`config.mk`:
```
export PLATFORM = ihp-sg13g2
export DESIGN_NAME = bcd_conv_ctrl
export DESIGN_NICKNAME = d
export VERILOG_FILES = /design/src/rtl/bcd_pkg.sv /design/src/rtl/seg7_dec.sv /design/src/rtl/bcd_conv_ctrl.sv
export SDC_FILE = /design/constraint.sdc
export NUM_CORES = 1
export LEC_CHECK = 0
export BUFFER_PORTS_ARGS = -buffer_cell sg13g2_buf_2
export CORE_ASPECT_RATIO = 0.9
export CORE_MARGIN = 20
export CORE_UTILIZATION = 30
export CTS_BUF_LIST = sg13g2_buf_2 sg13g2_buf_4 sg13g2_buf_8
export CTS_CLUSTER_DIAMETER = 40
export DETAILED_ROUTE_END_ITERATION = 12
export PLACE_DENSITY = 0.52
export RECOVER_POWER = 100
export SYNTH_ARGS = -nofsm -noshare
export SYNTH_HDL_FRONTEND = slang
export SYNTH_SLANG_ARGS = --single-unit
export TNS_END_PERCENT = 10
```
`constraint.sdc`:
```
create_clock -name Clock -period 1.1 [get_ports Clock]
set_input_delay 0.055 -clock Clock [delete_from_list [all_inputs] [get_ports Clock]]
set_output_delay 0.055 -clock Clock [all_outputs]
set_load 0.05 [all_outputs]
```
`src/rtl/bcd_pkg.sv`:
```
// bcd_pkg: shared types and constants for the binary-to-BCD controller.
//   state_t   : controller states (IDLE/CONV/DONE)
//   SEG_*     : active-low 7-segment patterns, bit order g..a
//   SEG_TABLE : digit 0-9 to segment pattern
//   BCD_MAX   : largest value that converts without error
package bcd_pkg;

  typedef enum logic [1:0] {
    IDLE = 2'd0,
    CONV = 2'd1,
    DONE = 2'd2
  } state_t;

  localparam logic [6:0] SEG_BLANK = 7'b1111111;
  localparam logic [6:0] SEG_DASH  = 7'b0111111;

  localparam logic [6:0] SEG_TABLE [0:9] = '{
    7'b1000000,  // 0
    7'b1111001,  // 1
    7'b0100100,  // 2
    7'b0110000,  // 3
    7'b0011001,  // 4
    7'b0010010,  // 5
    7'b0000010,  // 6
    7'b1111000,  // 7
    7'b0000000,  // 8
    7'b0010000   // 9
  };

  localparam logic [6:0] BCD_MAX = 7'd99;

endpackage

```
`src/rtl/seg7_dec.sv`:
```
// seg7_dec: combinational BCD digit to active-low 7-segment decoder.
//   digit : 4-bit BCD digit (codes above 9 decode to blank)
//   seg   : segments g..a, active-low
module seg7_dec
  import bcd_pkg::*;
(
  input  logic [3:0] digit,
  output logic [6:0] seg
);

  always_comb begin
    seg = SEG_BLANK;
    if (digit <= 4'd9) seg = SEG_TABLE[digit];
  end

endmodule

```
`src/rtl/bcd_conv_ctrl.sv`:
```
// bcd_conv_ctrl: converts a 7-bit binary value to two BCD digits by repeated
// subtraction of ten, and drives registered 7-segment patterns for both digits.
// Values above 99 produce err=1 and a dash on both displays.
//   Clock, Resetn       : clock, synchronous active-low reset
//   in_valid, in_data   : value to convert (accepted when in_ready=1)
//   in_ready            : high in IDLE and DONE
//   out_valid           : tens/ones/err/HEX hold a completed result
//   tens, ones, err     : last result
//   HEX1, HEX0          : registered active-low segments for tens/ones
// Optional build macro BCD_BLANK_LEADING_ZERO_EN: blank HEX1 when tens=0 and
// err=0 (reset value included).
//
// state | meaning
// IDLE  | waiting for first value, in_ready=1
// CONV  | subtracting ten per edge, inputs ignored
// DONE  | result held, in_ready=1, a new accept restarts
module bcd_conv_ctrl
  import bcd_pkg::*;
(
  input  logic       Clock,
  input  logic       Resetn,
  input  logic       in_valid,
  input  logic [6:0] in_data,
  output logic       in_ready,
  output logic       out_valid,
  output logic [3:0] tens,
  output logic [3:0] ones,
  output logic       err,
  output logic [6:0] HEX1,
  output logic [6:0] HEX0
);

`ifdef BCD_BLANK_LEADING_ZERO_EN
  localparam logic BLANK_LZ = 1'b1;
`else
  localparam logic BLANK_LZ = 1'b0;
`endif

  localparam logic [6:0] HEX1_ZERO = BLANK_LZ ? SEG_BLANK : SEG_TABLE[0];

  state_t     state;
  logic [6:0] rem;
  logic [3:0] tens_acc;
  logic [6:0] seg_tens;
  logic [6:0] seg_ones;
  logic [6:0] hex1_next;

  // Decoders look at the working registers so the patterns are ready on the
  // very edge that publishes the digits.
  seg7_dec u_dec_tens (.digit(tens_acc),  .seg(seg_tens));
  seg7_dec u_dec_ones (.digit(rem[3:0]), .seg(seg_ones));

  assign hex1_next = (BLANK_LZ && (tens_acc == 4'd0)) ? SEG_BLANK : seg_tens;
  assign in_ready  = (state != CONV);

  always_ff @(posedge Clock) begin
    if (!Resetn) begin
      state     <= IDLE;
      rem       <= 7'd0;
      tens_acc  <= 4'd0;
      out_valid <= 1'b0;
      err       <= 1'b0;
      tens      <= 4'd0;
      ones      <= 4'd0;
      HEX0      <= SEG_TABLE[0];
      HEX1      <= HEX1_ZERO;
    end else begin
      case (state)
        IDLE, DONE: begin
          if (in_valid) begin
            rem       <= in_data;
            tens_acc  <= 4'd0;
            out_valid <= 1'b0;
            state     <= CONV;
          end
        end
        CONV: begin
          // Out-of-range check must win over the subtract step, otherwise
          // tens_acc would run past 9.
          if (rem > BCD_MAX) begin
            tens      <= 4'd0;
            ones      <= 4'd0;
            err       <= 1'b1;
            out_valid <= 1'b1;
            HEX0      <= SEG_DASH;
            HEX1      <= SEG_DASH;
            state     <= DONE;
          end else if (rem >= 7'd10) begin
            rem      <= rem - 7'd10;
            tens_acc <= tens_acc + 4'd1;
          end else begin
            ones      <= rem[3:0];
            tens      <= tens_acc;
            err       <= 1'b0;
            out_valid <= 1'b1;
            HEX0      <= seg_ones;
            HEX1      <= hex1_next;
            state     <= DONE;
          end
        end
        default: state <= IDLE;
      endcase
    end
  end

endmodule

```
Word-level counts from Yosys, hierarchy flattened

Memories as Yosys holds them, arrays and structs flattened.
Index checks and enable logic that the tools add are counted.

Word-level logic and storage cells: 68
Memory bits (read-only): 224
Register bits: 37
Output and inout bits: 25
Memory bits (writable): 0
Memories: 2
Latch bits: 0

Magnitude comparators: 6
$add $sub $neg: 2
Bitwise operators: 2
Mux-type cells: 32
Divide/modulo/power cells: 0
Multiply operators: 0
Reductions and logical operators: 7
Shift operators: 0
Equal/unequal tests: 8

Memory list:

| memory          | depth | bits a word | rd ports | clocked after memory_dff | wr ports | line           | RTL |
|---|---|---|---|---|---|---|---|
| (no name shown) | 16    | 7           | 1        | 0                        | 0        | seg7_dec.sv:13 | `if (digit <= 4'd9) seg = SEG_TABLE[digit];` |
| (no name shown) | 16    | 7           | 1        | 0                        | 0        | seg7_dec.sv:13 |  |

Operators with widths:

| kind                | number |
|---|---|
| $mux 7              | 13 |
| $mux 4              | 7 |
| $pmux 7 s2          | 1 |
| $ge 5x5->1 const B  | 2 |
| $not 4->5           | 2 |
| $le 4x4->1 const B  | 2 |
| $ne 2x2->1 const B  | 4 |
| $pmux 4 s2          | 1 |
| $ge 7x4->1 const B  | 1 |
| $gt 7x7->1 const B  | 1 |
| $sub 7x4->7 const B | 1 |
| $mux 2              | 3 |
| $mux 1              | 5 |
| $add 4x1->4 const B | 1 |
| $pmux 2 s2          | 1 |
| $reduce_and 2->1    | 2 |
| $reduce_and 4->1    | 1 |
| $ne 3x3->1 const B  | 1 |
| $reduce_and 3->1    | 1 |
| $eq 2x1->1 const B  | 1 |
| $eq 2x2->1 const B  | 1 |
| $logic_not 2->1     | 1 |
| $ne 2x1->1 const B  | 1 |
| $pmux 1 s2          | 1 |
| 2 further kinds     | 2 |

Depth between registers and ports, before layout

Gate-level depths: netlist of the first run.

Depth after elaboration: 7
Depth in mapped cells: 8
Depth with buffers taken out: 6

Hierarchy

Synthesis of the first run repeated with hierarchy kept, for this count alone.

Cells, all modules: 250
Area, all modules: 3,888.0 um^2

Modules (own cells, without submodules):

| module                 | area an instance (um^2) | instances | seq. area each (um^2) | cells an instance |
|---|---|---|---|---|
| bcd_conv_ctrl          | 3,425.4                 | 1         | 1,812.6               | 202 |
| seg7_dec at u_dec_ones | 266.6                   | 1         | 0.0                   | 26 |
| seg7_dec at u_dec_tens | 196.0                   | 1         | 0.0                   | 22 |

Worst setup path after synthesis of the first run

OpenSTA, ideal clock, no wires.

Path kind: register -> register
From: register state[0]
To: register ones[3]
Slack: -78 ps
Arrival time: 1,052 ps
Stages on the path, launching flop included: 7
Period minus slack after synthesis: 1,178 ps
Path through: dfrbpq_1 > nor2b_1 > inv_1 > buf_1 > nor2_2 > nand3_1 > a21oi_1

Longest elaborated chain between the ends: 2

Ends and longest elaborated chain:

| what                              | line                | RTL |
|---|---|---|
| start: declaration                | bcd_conv_ctrl.sv:41 | `state_t state;` |
| start signal: assignment          | bcd_conv_ctrl.sv:58 | `state <= IDLE;` |
| start signal: assignment          | bcd_conv_ctrl.sv:74 | `state <= CONV;` |
| start signal: assignment          | bcd_conv_ctrl.sv:87 | `state <= DONE;` |
| $eq 2x1->1                        | bcd_conv_ctrl.sv:68 | `case (state)` |
| $reduce_and 2->1 (no source line) | -                   |  |
| end signal: assignment            | bcd_conv_ctrl.sv:92 | `ones <= rem[3:0];` |
| end: declaration                  | bcd_conv_ctrl.sv:27 | `output logic [3:0] ones,` |

No other way between the ends.
A chain may end at the register's enable or synchronous reset.

Worst setup path after layout of the first run

From: register rem[2]
To: register rem[5]

Longest elaborated chain between the ends: 4

Ends and longest elaborated chain:

| what                     | line                | RTL |
|---|---|---|
| start: declaration       | bcd_conv_ctrl.sv:42 | `logic [6:0] rem;` |
| start signal: assignment | bcd_conv_ctrl.sv:71 | `rem <= in_data;` |
| start signal: assignment | bcd_conv_ctrl.sv:89 | `rem <= rem - 7'd10;` |
| $sub 7x4->7              | bcd_conv_ctrl.sv:89 |  |
| $mux 7                   | bcd_conv_ctrl.sv:88 | `end else if (rem >= 7'd10) begin` |
| $mux 7                   | bcd_conv_ctrl.sv:80 | `if (rem > BCD_MAX) begin` |
| $pmux 7 s2               | bcd_conv_ctrl.sv:68 |  |

Parallel ways exist; a longest one is shown, timed or not. The select of a mux whose other input is x is not followed.

==> metrics.csv, run 1 <==
stage,metric,value,unit
finish,areaGrowthSynthToFinish,29.2,%
grt,first_global_vias,1848,
timing,fin_skew,0.00442,ns
critical_path,critPathKind,register to register,
timing,fin_hold_ws,0.0478,ns
finish,fillCellCount,741,
placement,place_congestion,0.474,
routing,first_iter_violations,53,
critical_path,endpoint_kind,register,
timing,max_freq,925,MHz
synth,synth_top_flop_cell,dfrbpq_1,
clocking,cts_sinks,37,
placement,dp_hpwl,5.86,mm
finish,drive_gt1_frac,0.132,
flow_run,maxCapViolations,0,
grt,antenna_found_initial,0,
routing,postRouteAntennaNets,0,
routing,drc,0,
die,die-height,142,um
timing,tns,0,ns
die,core,0.0111,mm2
synth,yosysUniqueCellTypes,31,
synth,syn-cell-area,0.00349,mm2
die,rows,26,
routing,wl_per_cell,22.3,um
die,die_w,154,um
grt,grt.total_usage,0.0481,
critical_path,worstPathCellList,"o21ai_1, buf_2, and2_2, buf_1, mux2_1, a22oi_1, a21oi_1",
critical_path,critPathSlowestCell,dfrbpq_2,
timing,worstMarginPinSlew,0.246,ns
timing,period_needed,1.08,ns
finish,mostFrequentLayoutCells,"buf_1 (58), tiehi (37), dfrbpq_1 (33)",
placement,placed_area,0.00427,mm2
power,peakVddDrop,8.89,mV
power,power_density,688,mW/mm2
timing,min_period_over_period,0.983,
clocking,clk_latency,0.23,ns
placement,dp.cells,313,
routing,first_pass_iters,4,
synth,netlist_top_cells_area,"dfrbpq_1 (52%), o21ai_1 (6.0%), a21oi_1 (5.5%), nor2_1 (4.4%), nand3_1 (3.1%)",
finish,layout_commonest_cell,buf_1,
die,dieArea,0.0219,mm2
clocking,htree_levels,3,
finish,nets,342,
synth,synth-seq-area-share,0.519,
timing,rsz0062_at_grt,true,
finish,final_util,0.405,
routing,viasPerCell,5.43,
routing,wl,7.43,mm
clocking,numCtsBuffers,9,
synth,synth_top_area_cell,dfrbpq_1,
critical_path,worstPathRequired,1.21,ns
clocking,cts_tree,done,
timing,layout_setup_ws,0.0186,ns
critical_path,crit_fanout,4,
grt,grt_pass1_wl,11.6,mm
hold_path,worstHoldStart,Resetn,
synth,avgSynthCellArea,16.0,um2
finish,diodes,0,
critical_path,arrival,1.19,ns
routing,vias,1807,
timing,setup_viol,0,
timing,drv_fanout,0,
die,taps,0,
synth,ys_seq_elements,37,
grt,grt_overflow,0,
finish,final_cell_area,0.00451,mm2
critical_path,r2r_start,rem[2],
power,power,3.11,mW
timing,slew_viol_final,0,
critical_path,cpPeakStageDelay,0.19,ns
placement,place_ws,0.00128,ns
synth,ys_warn_count,1,
hold_path,hold_class,input port to register,
status,outcome,"complete, no violations",
synth,yosysTopAreaCellShare,0.519,
placement,portBuffers,34,
critical_path,start_kind,register,
synth,synthCells,218,
power,p_leak,425,nW
clocking,root_buffer,buf_4,
clocking,path_clk_slew,0.04,ns
timing,max_slew_margin,0.902,
die,ios,35,
grt,grt_max_degree,9,
clocking,cts_buffer_depth,2,
die,start_util,0.314,
timing,hold_viol,0,
critical_path,crit_start,rem[2],
finish,stdcell_count,333,
## worst max-delay path: cells and delay by family, from the launching register on
kind | cells | cell delay [ns]
flip-flops | 1 | 0.19
AND/OR/NAND/NOR | 1 | 0.12
buffers and inverters | 2 | 0.21
multiplexers | 1 | 0.15
AO/OA/AOI/OAI | 3 | 0.29
## state kept, by name, summed over array words and instances, names as in the netlist
| register | cells |
|---|---|
| HEX1 | 7 |
| ones | 4 |
| rem | 7 |
| tens_acc | 4 |
| state | 2 |
| err | 1 |
| out_valid | 1 |
| HEX0 | 7 |
| tens | 4 |
## worst paths after layout
kind / end / slack [ns] / depth (start not counted)
worst max-delay path: rem[5] / 0.02 / 7
worst min-delay path: rem[6] / 0.05 / 2
worst max register to register: rem[5] / 0.02 / 7
worst min register to register: HEX0[0] / 0.28 / 2
## area by class of cell
class                      instances  area (um2)  share of cell area
sequential                        37        1820               0.403
multi-input combinational        153        1500               0.333
timing repair buffer              82         711               0.158
tie                               37         269              0.0595
clock buffer                       9         131              0.0290
inverter                          12        65.3              0.0145
clock inverter                     3        16.3             0.00362
## per-layer routing
layer	share of wire	track usage	routed length, um	up-vias
Metal4	0.0050	0	37	0
Metal3	0.46	0.0782	3390	12
Metal5	0	0	0	-
Metal1	-	-	-	983
Metal2	0.54	0.120	4000	812
## power breakdown
| part | internal, mW | total [mW] | switching [mW] |
|---|---|---|---|
| Sequential | 1.92 | 1.95 | 0.0312 |
| Clock | 0.307 | 0.619 | 0.311 |
| Combinational | 0.203 | 0.533 | 0.330 |
## synthesized netlist by cell type (all sizes together), types with 7 or more instances
cell    instances
dfrbpq         37
o21ai          23
a21oi          22
nor2           22
buf            15
nand2          13
inv            12
nand3          12
a22oi          10
nand2b          8
a221oi          7
nor2b           7
## timing repair
action / 4_1_cts / 5_1_grt
pin swaps: 0 / 11
setup buffers: 0 / 7
gates resized for setup: 3 / 17
hold endpoints to repair: 1 / 0
hold buffers: 1 / 0
setup endpoints to repair: 5 / 34
## cell families after synthesis
kind of cell / Yosys count / share of synthesized area
simple gates: 82 / 0.206
compound gates: 64 / 0.186
flops: 37 / 0.519
buf+inv: 27 / 0.0551
xor+xnor: 4 / 0.0166
mux: 3 / 0.0156
other cells: 1 / 0.00208
No activity file was read; power rests on OpenSTA's default activity.
==> run 2: changes to the inputs <==
--- a/config.mk
+++ b/config.mk
@@ -12,7 +12,7 @@
 export CTS_BUF_LIST = sg13g2_buf_2 sg13g2_buf_4 sg13g2_buf_8
 export CTS_CLUSTER_DIAMETER = 40
 export DETAILED_ROUTE_END_ITERATION = 12
-export PLACE_DENSITY = 0.52
+export PLACE_DENSITY = 0.49
 export RECOVER_POWER = 100
 export SYNTH_ARGS = -nofsm -noshare
 export SYNTH_HDL_FRONTEND = slang
==> run 2 against run 1 <==
Net effect: final cell count rose by 0.90%; die area unchanged; register-to-register slack worse by 0.05 ns; setup slack lost 0.052 ns; first-iteration DRC count is 25% lower; the flow now finishes with violations (setup timing); critical path type unchanged; sequential share of layout area is 0.80 points lower; final area grew 1.9%.
==> metrics.csv, run 2 (synthesis results as in run 1) <==
stage,metric,value,unit,change
status,outcome,"complete, but fails checks",,"was complete, no violations"
status,violations,setup timing,,
hold_path,hold_depth,4,,was 2
die,start_util,0.314,,unchanged
die,rows,26,,unchanged
routing,postRouteAntennaNets,0,,unchanged
finish,reg.largest.list,"HEX0 x7, HEX1 x7, rem x7",,unchanged
routing,first_pass_iters,4,,unchanged
critical_path,crit_start,rem[2],,unchanged
timing,hold_viol,0,,unchanged
timing,setup_viol,7,,was 0
clocking,clk_latency,0.24,ns,was 0.23 ns
critical_path,worstReg2RegEnd,HEX1[4],,was rem[5]
die,dieArea,0.0219,mm2,unchanged
clocking,numCtsBuffers,9,,unchanged
grt,first_global_vias,1898,,was 1848
routing,first_iter_violations,40,,was 53
finish,multi_input_area,0.00152,mm2,was 0.00150 mm2
critical_path,start_kind,register,,unchanged
hold_path,min_to,state[1],,was rem[6]
hold_path,hold_class,input port to register,,unchanged
die,taps,0,,unchanged
placement,portBuffers,34,,unchanged
clocking,root_buffer,buf_4,,unchanged
timing,period_needed,1.13,ns,was 1.08 ns
power,p_leak,421,nW,was 425 nW
critical_path,critPathKind,register to register,,unchanged
critical_path,arrival,1.24,ns,was 1.19 ns
finish,drive_gt1_frac,0.164,,was 0.132
grt,grt_overflow,0,,unchanged
critical_path,worstPathRequired,1.21,ns,about the same
finish,mostFrequentLayoutCells,"buf_1 (53), tiehi (37), dfrbpq_1 (34)",,"was buf_1 (58), tiehi (37), dfrbpq_1 (33)"
timing,max_slew_margin,0.909,,was 0.902
routing,wl_per_cell,22.1,um,was 22.3 um
flow_run,maxCapViolations,0,,unchanged
grt,grt_max_degree,9,,unchanged
timing,tns,-0.165,ns,was 0 ns
finish,layout_commonest_cell,buf_1,,unchanged
timing,max_freq,882,MHz,was 925 MHz
routing,vias,1810,,was 1807
timing,layout_setup_ws,-0.0338,ns,was 0.0186 ns
routing,wl,7.43,mm,about the same
timing,drv_fanout,0,,unchanged
timing,worstMarginPinSlew,0.229,ns,was 0.246 ns
critical_path,crit_fanout,5,,was 4
power,power_density,686,mW/mm2,was 688 mW/mm2
hold_path,worstHoldStart,in_valid,,was Resetn
finish,final_util,0.413,,was 0.405
critical_path,endpoint_kind,register,,unchanged
finish,fillCellCount,736,,was 741
placement,place_congestion,0.485,,was 0.474
critical_path,r2r_start,rem[2],,unchanged
finish,nets,345,,was 342
grt,antenna_found_initial,0,,unchanged
die,core,0.0111,mm2,unchanged
power,peakVddDrop,7.89,mV,was 8.89 mV
grt,grt_pass1_wl,11.6,mm,unchanged
critical_path,rrSetupSlack,-0.03,ns,was 0.02 ns
clocking,cts_tree,done,,unchanged
clocking,path_clk_slew,0.04,ns,about the same
die,die-height,142,um,unchanged
timing,slew_viol_final,0,,unchanged
clocking,cts_buffer_depth,2,,unchanged
die,die_w,154,um,unchanged
clocking,cts_sinks,37,,unchanged
die,ios,35,,unchanged
grt,grt.total_usage,0.0485,,was 0.0481
placement,dp_hpwl,5.76,mm,was 5.86 mm
routing,viasPerCell,5.39,,was 5.43
finish,diodes,0,,unchanged
finish,areaGrowthSynthToFinish,31.7,%,was 29.2%
timing,fin_skew,0.00942,ns,was 0.00442 ns
clocking,htree_levels,3,,unchanged
timing,min_period_over_period,1.03,,was 0.983
timing,rsz0062_at_grt,true,,unchanged
finish,regArea,0.00182,mm2,about the same
critical_path,rr_worst_depth,7,,unchanged
routing,drc,0,,unchanged
-- run 2: cell count changes in the layout (fill, tap and decap cells not counted), sizes merged --
| cell | before | now |
|---|---|---|
| buf | 90 | 93 |
-- run 2: metal layers --
layer   GRT usage  routed length [um]
Metal2      0.117                3940
Metal3     0.0817                3390
Metal4          0                  73
Metal5          0                  34
-- run 2: final cells by class --
cell class                      count  area share
Timing Repair Buffer               85       0.170
Sequential cell                    37       0.395
Inverter                           12      0.0142
Tie cell                           37      0.0584
Clock buffer                        9      0.0284
Multi-Input combinational cell    153       0.330
Clock inverter                      3     0.00355
-- run 2: timing repair --
item,in CTS,in global routing
endpoints found under the hold margin,1,0
resized for setup,2,24
hold buffers,1,0
endpoints found under the setup margin,13,34
pin swaps,4,23
setup buffers,2,6
-- run 2: worst max-delay path, cell delays in order (launching register included) --
cell      delay [ns]
dfrbpq_2        0.20
o21ai_1         0.14
a22oi_1         0.14
nand2b_2        0.15
buf_2           0.10
nor3_2          0.12
buf_8           0.11
a21oi_1         0.05
-- run 2: power breakdown --
part           internal (mW)  switching, mW
registers               1.92         0.0324
clock network          0.308          0.329
logic                  0.226          0.338
total                   2.45          0.699
-- run 2: worst max-delay path by stage --
stage	to	slack [ns]	cells past startpoint
2_1_floorplan	HEX1[0]	0.02	8
3_3_place_gp	HEX0[6]	0.009	6
3_5_place_dp	rem[1]	-0.03	6
4_1_cts	HEX0[6]	-0.007	6
5_1_grt	HEX1[0]	-0.08	7
6_report	HEX1[4]	-0.03	7
-- run 2: metrics by stage --
| step | instance area [um2] | cells | power [mW] | hold slack, ns | worst slack (ns) |
|---|---|---|---|---|---|
| detailed placement | 4310 | 315 | 2.49 | 0.237 | -0.0338 |
| finish | 4600 | 336 | 3.15 | 0.0356 | -0.0338 |
| CTS | 4510 | 330 | 3.15 | 0.0255 | -0.00698 |
| global route | 4600 | 336 | 3.30 | 0.0266 | -0.0797 |
| global placement | 4310 | 315 | 2.49 | 0.237 | 0.00941 |
| floorplan | 3760 | 254 | 2.31 | 0.161 | 0.0198 |
==> run 3: changes to the inputs <==
--- a/config.mk
+++ b/config.mk
@@ -9,11 +9,11 @@
 export CORE_ASPECT_RATIO = 0.9
 export CORE_MARGIN = 20
 export CORE_UTILIZATION = 30
-export CTS_BUF_LIST = sg13g2_buf_2 sg13g2_buf_4 sg13g2_buf_8
 export CTS_CLUSTER_DIAMETER = 40
 export DETAILED_ROUTE_END_ITERATION = 12
 export PLACE_DENSITY = 0.49
 export RECOVER_POWER = 100
+export SKIP_CTS_REPAIR_TIMING = 1
 export SYNTH_ARGS = -nofsm -noshare
 export SYNTH_HDL_FRONTEND = slang
 export SYNTH_SLANG_ARGS = --single-unit
==> constraint.sdc (replaced) <==
create_clock -name Clock -period 0.9 [get_ports Clock]
set_input_delay 0.045 -clock Clock [delete_from_list [all_inputs] [get_ports Clock]]
set_output_delay 0.045 -clock Clock [all_outputs]
set_load 0.05 [all_outputs]
==> run 3 against run 2 <==
Net effect: sequential share of layout area is 0.61 points lower; clock skew is 0.0027 ns lower; critical path depth is 1 lower; largest cell class unchanged; the run still ends with setup timing unresolved; critical endpoint is now rem[1].
==> metrics.csv, run 3 (synthesis results as in run 1) <==
stage,metric,value,unit,change
finish,drive_gt1_frac,0.140,,was 0.164
power,power_density,820,mW/mm2,was 686 mW/mm2
status,violations,setup timing,,unchanged
routing,wl_metal4,31,um,was 73 um
power,peakVddDrop,12.7,mV,was 7.89 mV
hold_path,hold_class,input port to register,,unchanged
die,die-height,142,um,unchanged
routing,wl,7.37,mm,was 7.43 mm
finish,multi_input_area,0.00151,mm2,was 0.00152 mm2
grt,first_global_vias,1930,,was 1898
critical_path,worstPathRequired,1.00,ns,was 1.21 ns
die,start_util,0.314,,unchanged
clocking,cts_sinks,37,,unchanged
routing,drc,0,,unchanged
die,rows,26,,unchanged
critical_path,start_kind,register,,unchanged
power,p_leak,413,nW,was 421 nW
critical_path,critPathKind,register to register,,unchanged
die,ios,35,,unchanged
grt,grt_max_degree,9,,unchanged
finish,stdcell_count,350,,was 336
die,dieArea,0.0219,mm2,unchanged
critical_path,arrival,1.17,ns,was 1.24 ns
placement,dp_hpwl,5.84,mm,was 5.76 mm
die,core,0.0111,mm2,unchanged
finish,diodes,0,,unchanged
placement,portBuffers,34,,unchanged
grt,grt.total_usage,0.0485,,unchanged
routing,postRouteAntennaNets,0,,unchanged
finish,mostFrequentLayoutCells,"buf_1 (72), tiehi (37), dfrbpq_1 (34)",,"was buf_1 (53), tiehi (37), dfrbpq_1 (34)"
status,outcome,"complete, but fails checks",,unchanged
placement,placed_area,0.00445,mm2,was 0.00431 mm2
flow_run,maxCapViolations,0,,unchanged
timing,period_needed,1.08,ns,was 1.13 ns
routing,wl_metal3,3.36,mm,was 3.39 mm
clocking,path_clk_slew,0.05,ns,was 0.04 ns
timing,fin_hold_ws,0.0281,ns,was 0.0356 ns
clocking,numCtsBuffers,9,,unchanged
grt,grt_pass1_wl,11.7,mm,was 11.6 mm
routing,wl_per_cell,21.0,um,was 22.1 um
finish,final_cell_area,0.00467,mm2,was 0.00460 mm2
clocking,htree_levels,3,,unchanged
critical_path,crit_fanout,5,,unchanged
placement,place_congestion,0.485,,about the same
finish,areaGrowthSynthToFinish,33.8,%,was 31.7%
placement,dp.cells,329,,was 315
finish,fillCellCount,744,,was 736
timing,max_slew_margin,0.910,,was 0.909
clocking,root_buffer,buf_4,,unchanged
routing,first_pass_iters,4,,unchanged
die,die_w,154,um,unchanged
timing,slew_viol_final,0,,unchanged
timing,rsz0062_at_grt,true,,unchanged
routing,viasPerCell,5.11,,was 5.39
timing,worstMarginPinSlew,0.225,ns,was 0.229 ns
timing,setup_viol,37,,was 7
timing,hold_viol,0,,unchanged
routing,metal2_length,3.98,mm,was 3.94 mm
clocking,cts_tree,done,,unchanged
finish,regArea,0.00182,mm2,unchanged
timing,fin_skew,0.00674,ns,was 0.00942 ns
timing,min_period_over_period,1.20,,was 1.03
clocking,clk_latency,0.23,ns,was 0.24 ns
finish,nets,359,,was 345
die,taps,0,,unchanged
timing,drv_fanout,0,,unchanged
routing,first_iter_violations,93,,was 40
grt,grt_overflow,0,,unchanged
timing,max_freq,930,MHz,was 882 MHz
grt,antenna_found_initial,0,,unchanged
critical_path,rrSetupSlack,-0.18,ns,was -0.03 ns
timing,tns,-4.47,ns,was -0.165 ns
timing,layout_setup_ws,-0.176,ns,was -0.0338 ns
critical_path,rr_worst_depth,6,,was 7
clocking,cts_buffer_depth,2,,unchanged
routing,vias,1790,,was 1810
finish,layout_commonest_cell,buf_1,,unchanged
hold_path,hold_depth,4,,unchanged
critical_path,endpoint_kind,register,,unchanged
finish,reg.largest.list,"HEX0 x7, HEX1 x7, rem x7",,unchanged
run 3: cell count changes in the layout (fill, tap and decap cells not counted), moves of 2 or more:
cell and delta:
buf_1 +19, nor2b_1 -2, buf_4 -2, nor2b_2 +2
a21oi_2 -2, a21oi_1 +2, buf_2 -3
run 3: final cells by class:
class	count	share of cell area
inverter	12	0.0140
multi-input combinational	153	0.323
tie	37	0.0575
sequential	37	0.389
timing repair buffer	99	0.185
clock buffer	9	0.0280
clock inverter	3	0.00350
run 3: final timing paths:
path,start,endpoint
worst max-delay path,rem[3],rem[1]
worst min-delay path,in_valid,state[1]
worst max register to register,rem[3],rem[1]
worst min register to register,HEX0[0],HEX0[0]
run 3: metal layers:
| metal | GRT usage | vias up | share of wire |
|---|---|---|---|
| Metal3 | 0.0822 | 8 | 0.46 |
| Metal4 | 0 | 0 | 0.0042 |
| Metal5 | 0 | - | 0 |
| Metal1 | - | 1013 | - |
| Metal2 | 0.116 | 769 | 0.54 |
run 3: stage by stage:
stage	utilization	power (mW)	worst slack (ns)
after floorplan	-	2.82	-0.171
after global placement	0.399	3.08	-0.159
after detailed placement	0.399	3.08	-0.191
after CTS	0.412	3.86	-0.212
after global routing	0.420	4.01	-0.273
final	0.420	3.83	-0.176
run 3: where the power goes:
group          internal (mW)  total, mW  switching, mW
Clock                  0.376      0.766          0.390
Combinational          0.273      0.684          0.412
Sequential              2.35       2.38         0.0347
Total                   3.00       3.83          0.836
run 3: worst max-delay path: stages, from the launching register on:
cell and delay, ns:
dfrbpq_2 0.19, or3_1 0.17, a22oi_1 0.10, buf_2 0.13, a21o_1 0.16, o21ai_1 0.06, a221oi_1 0.13
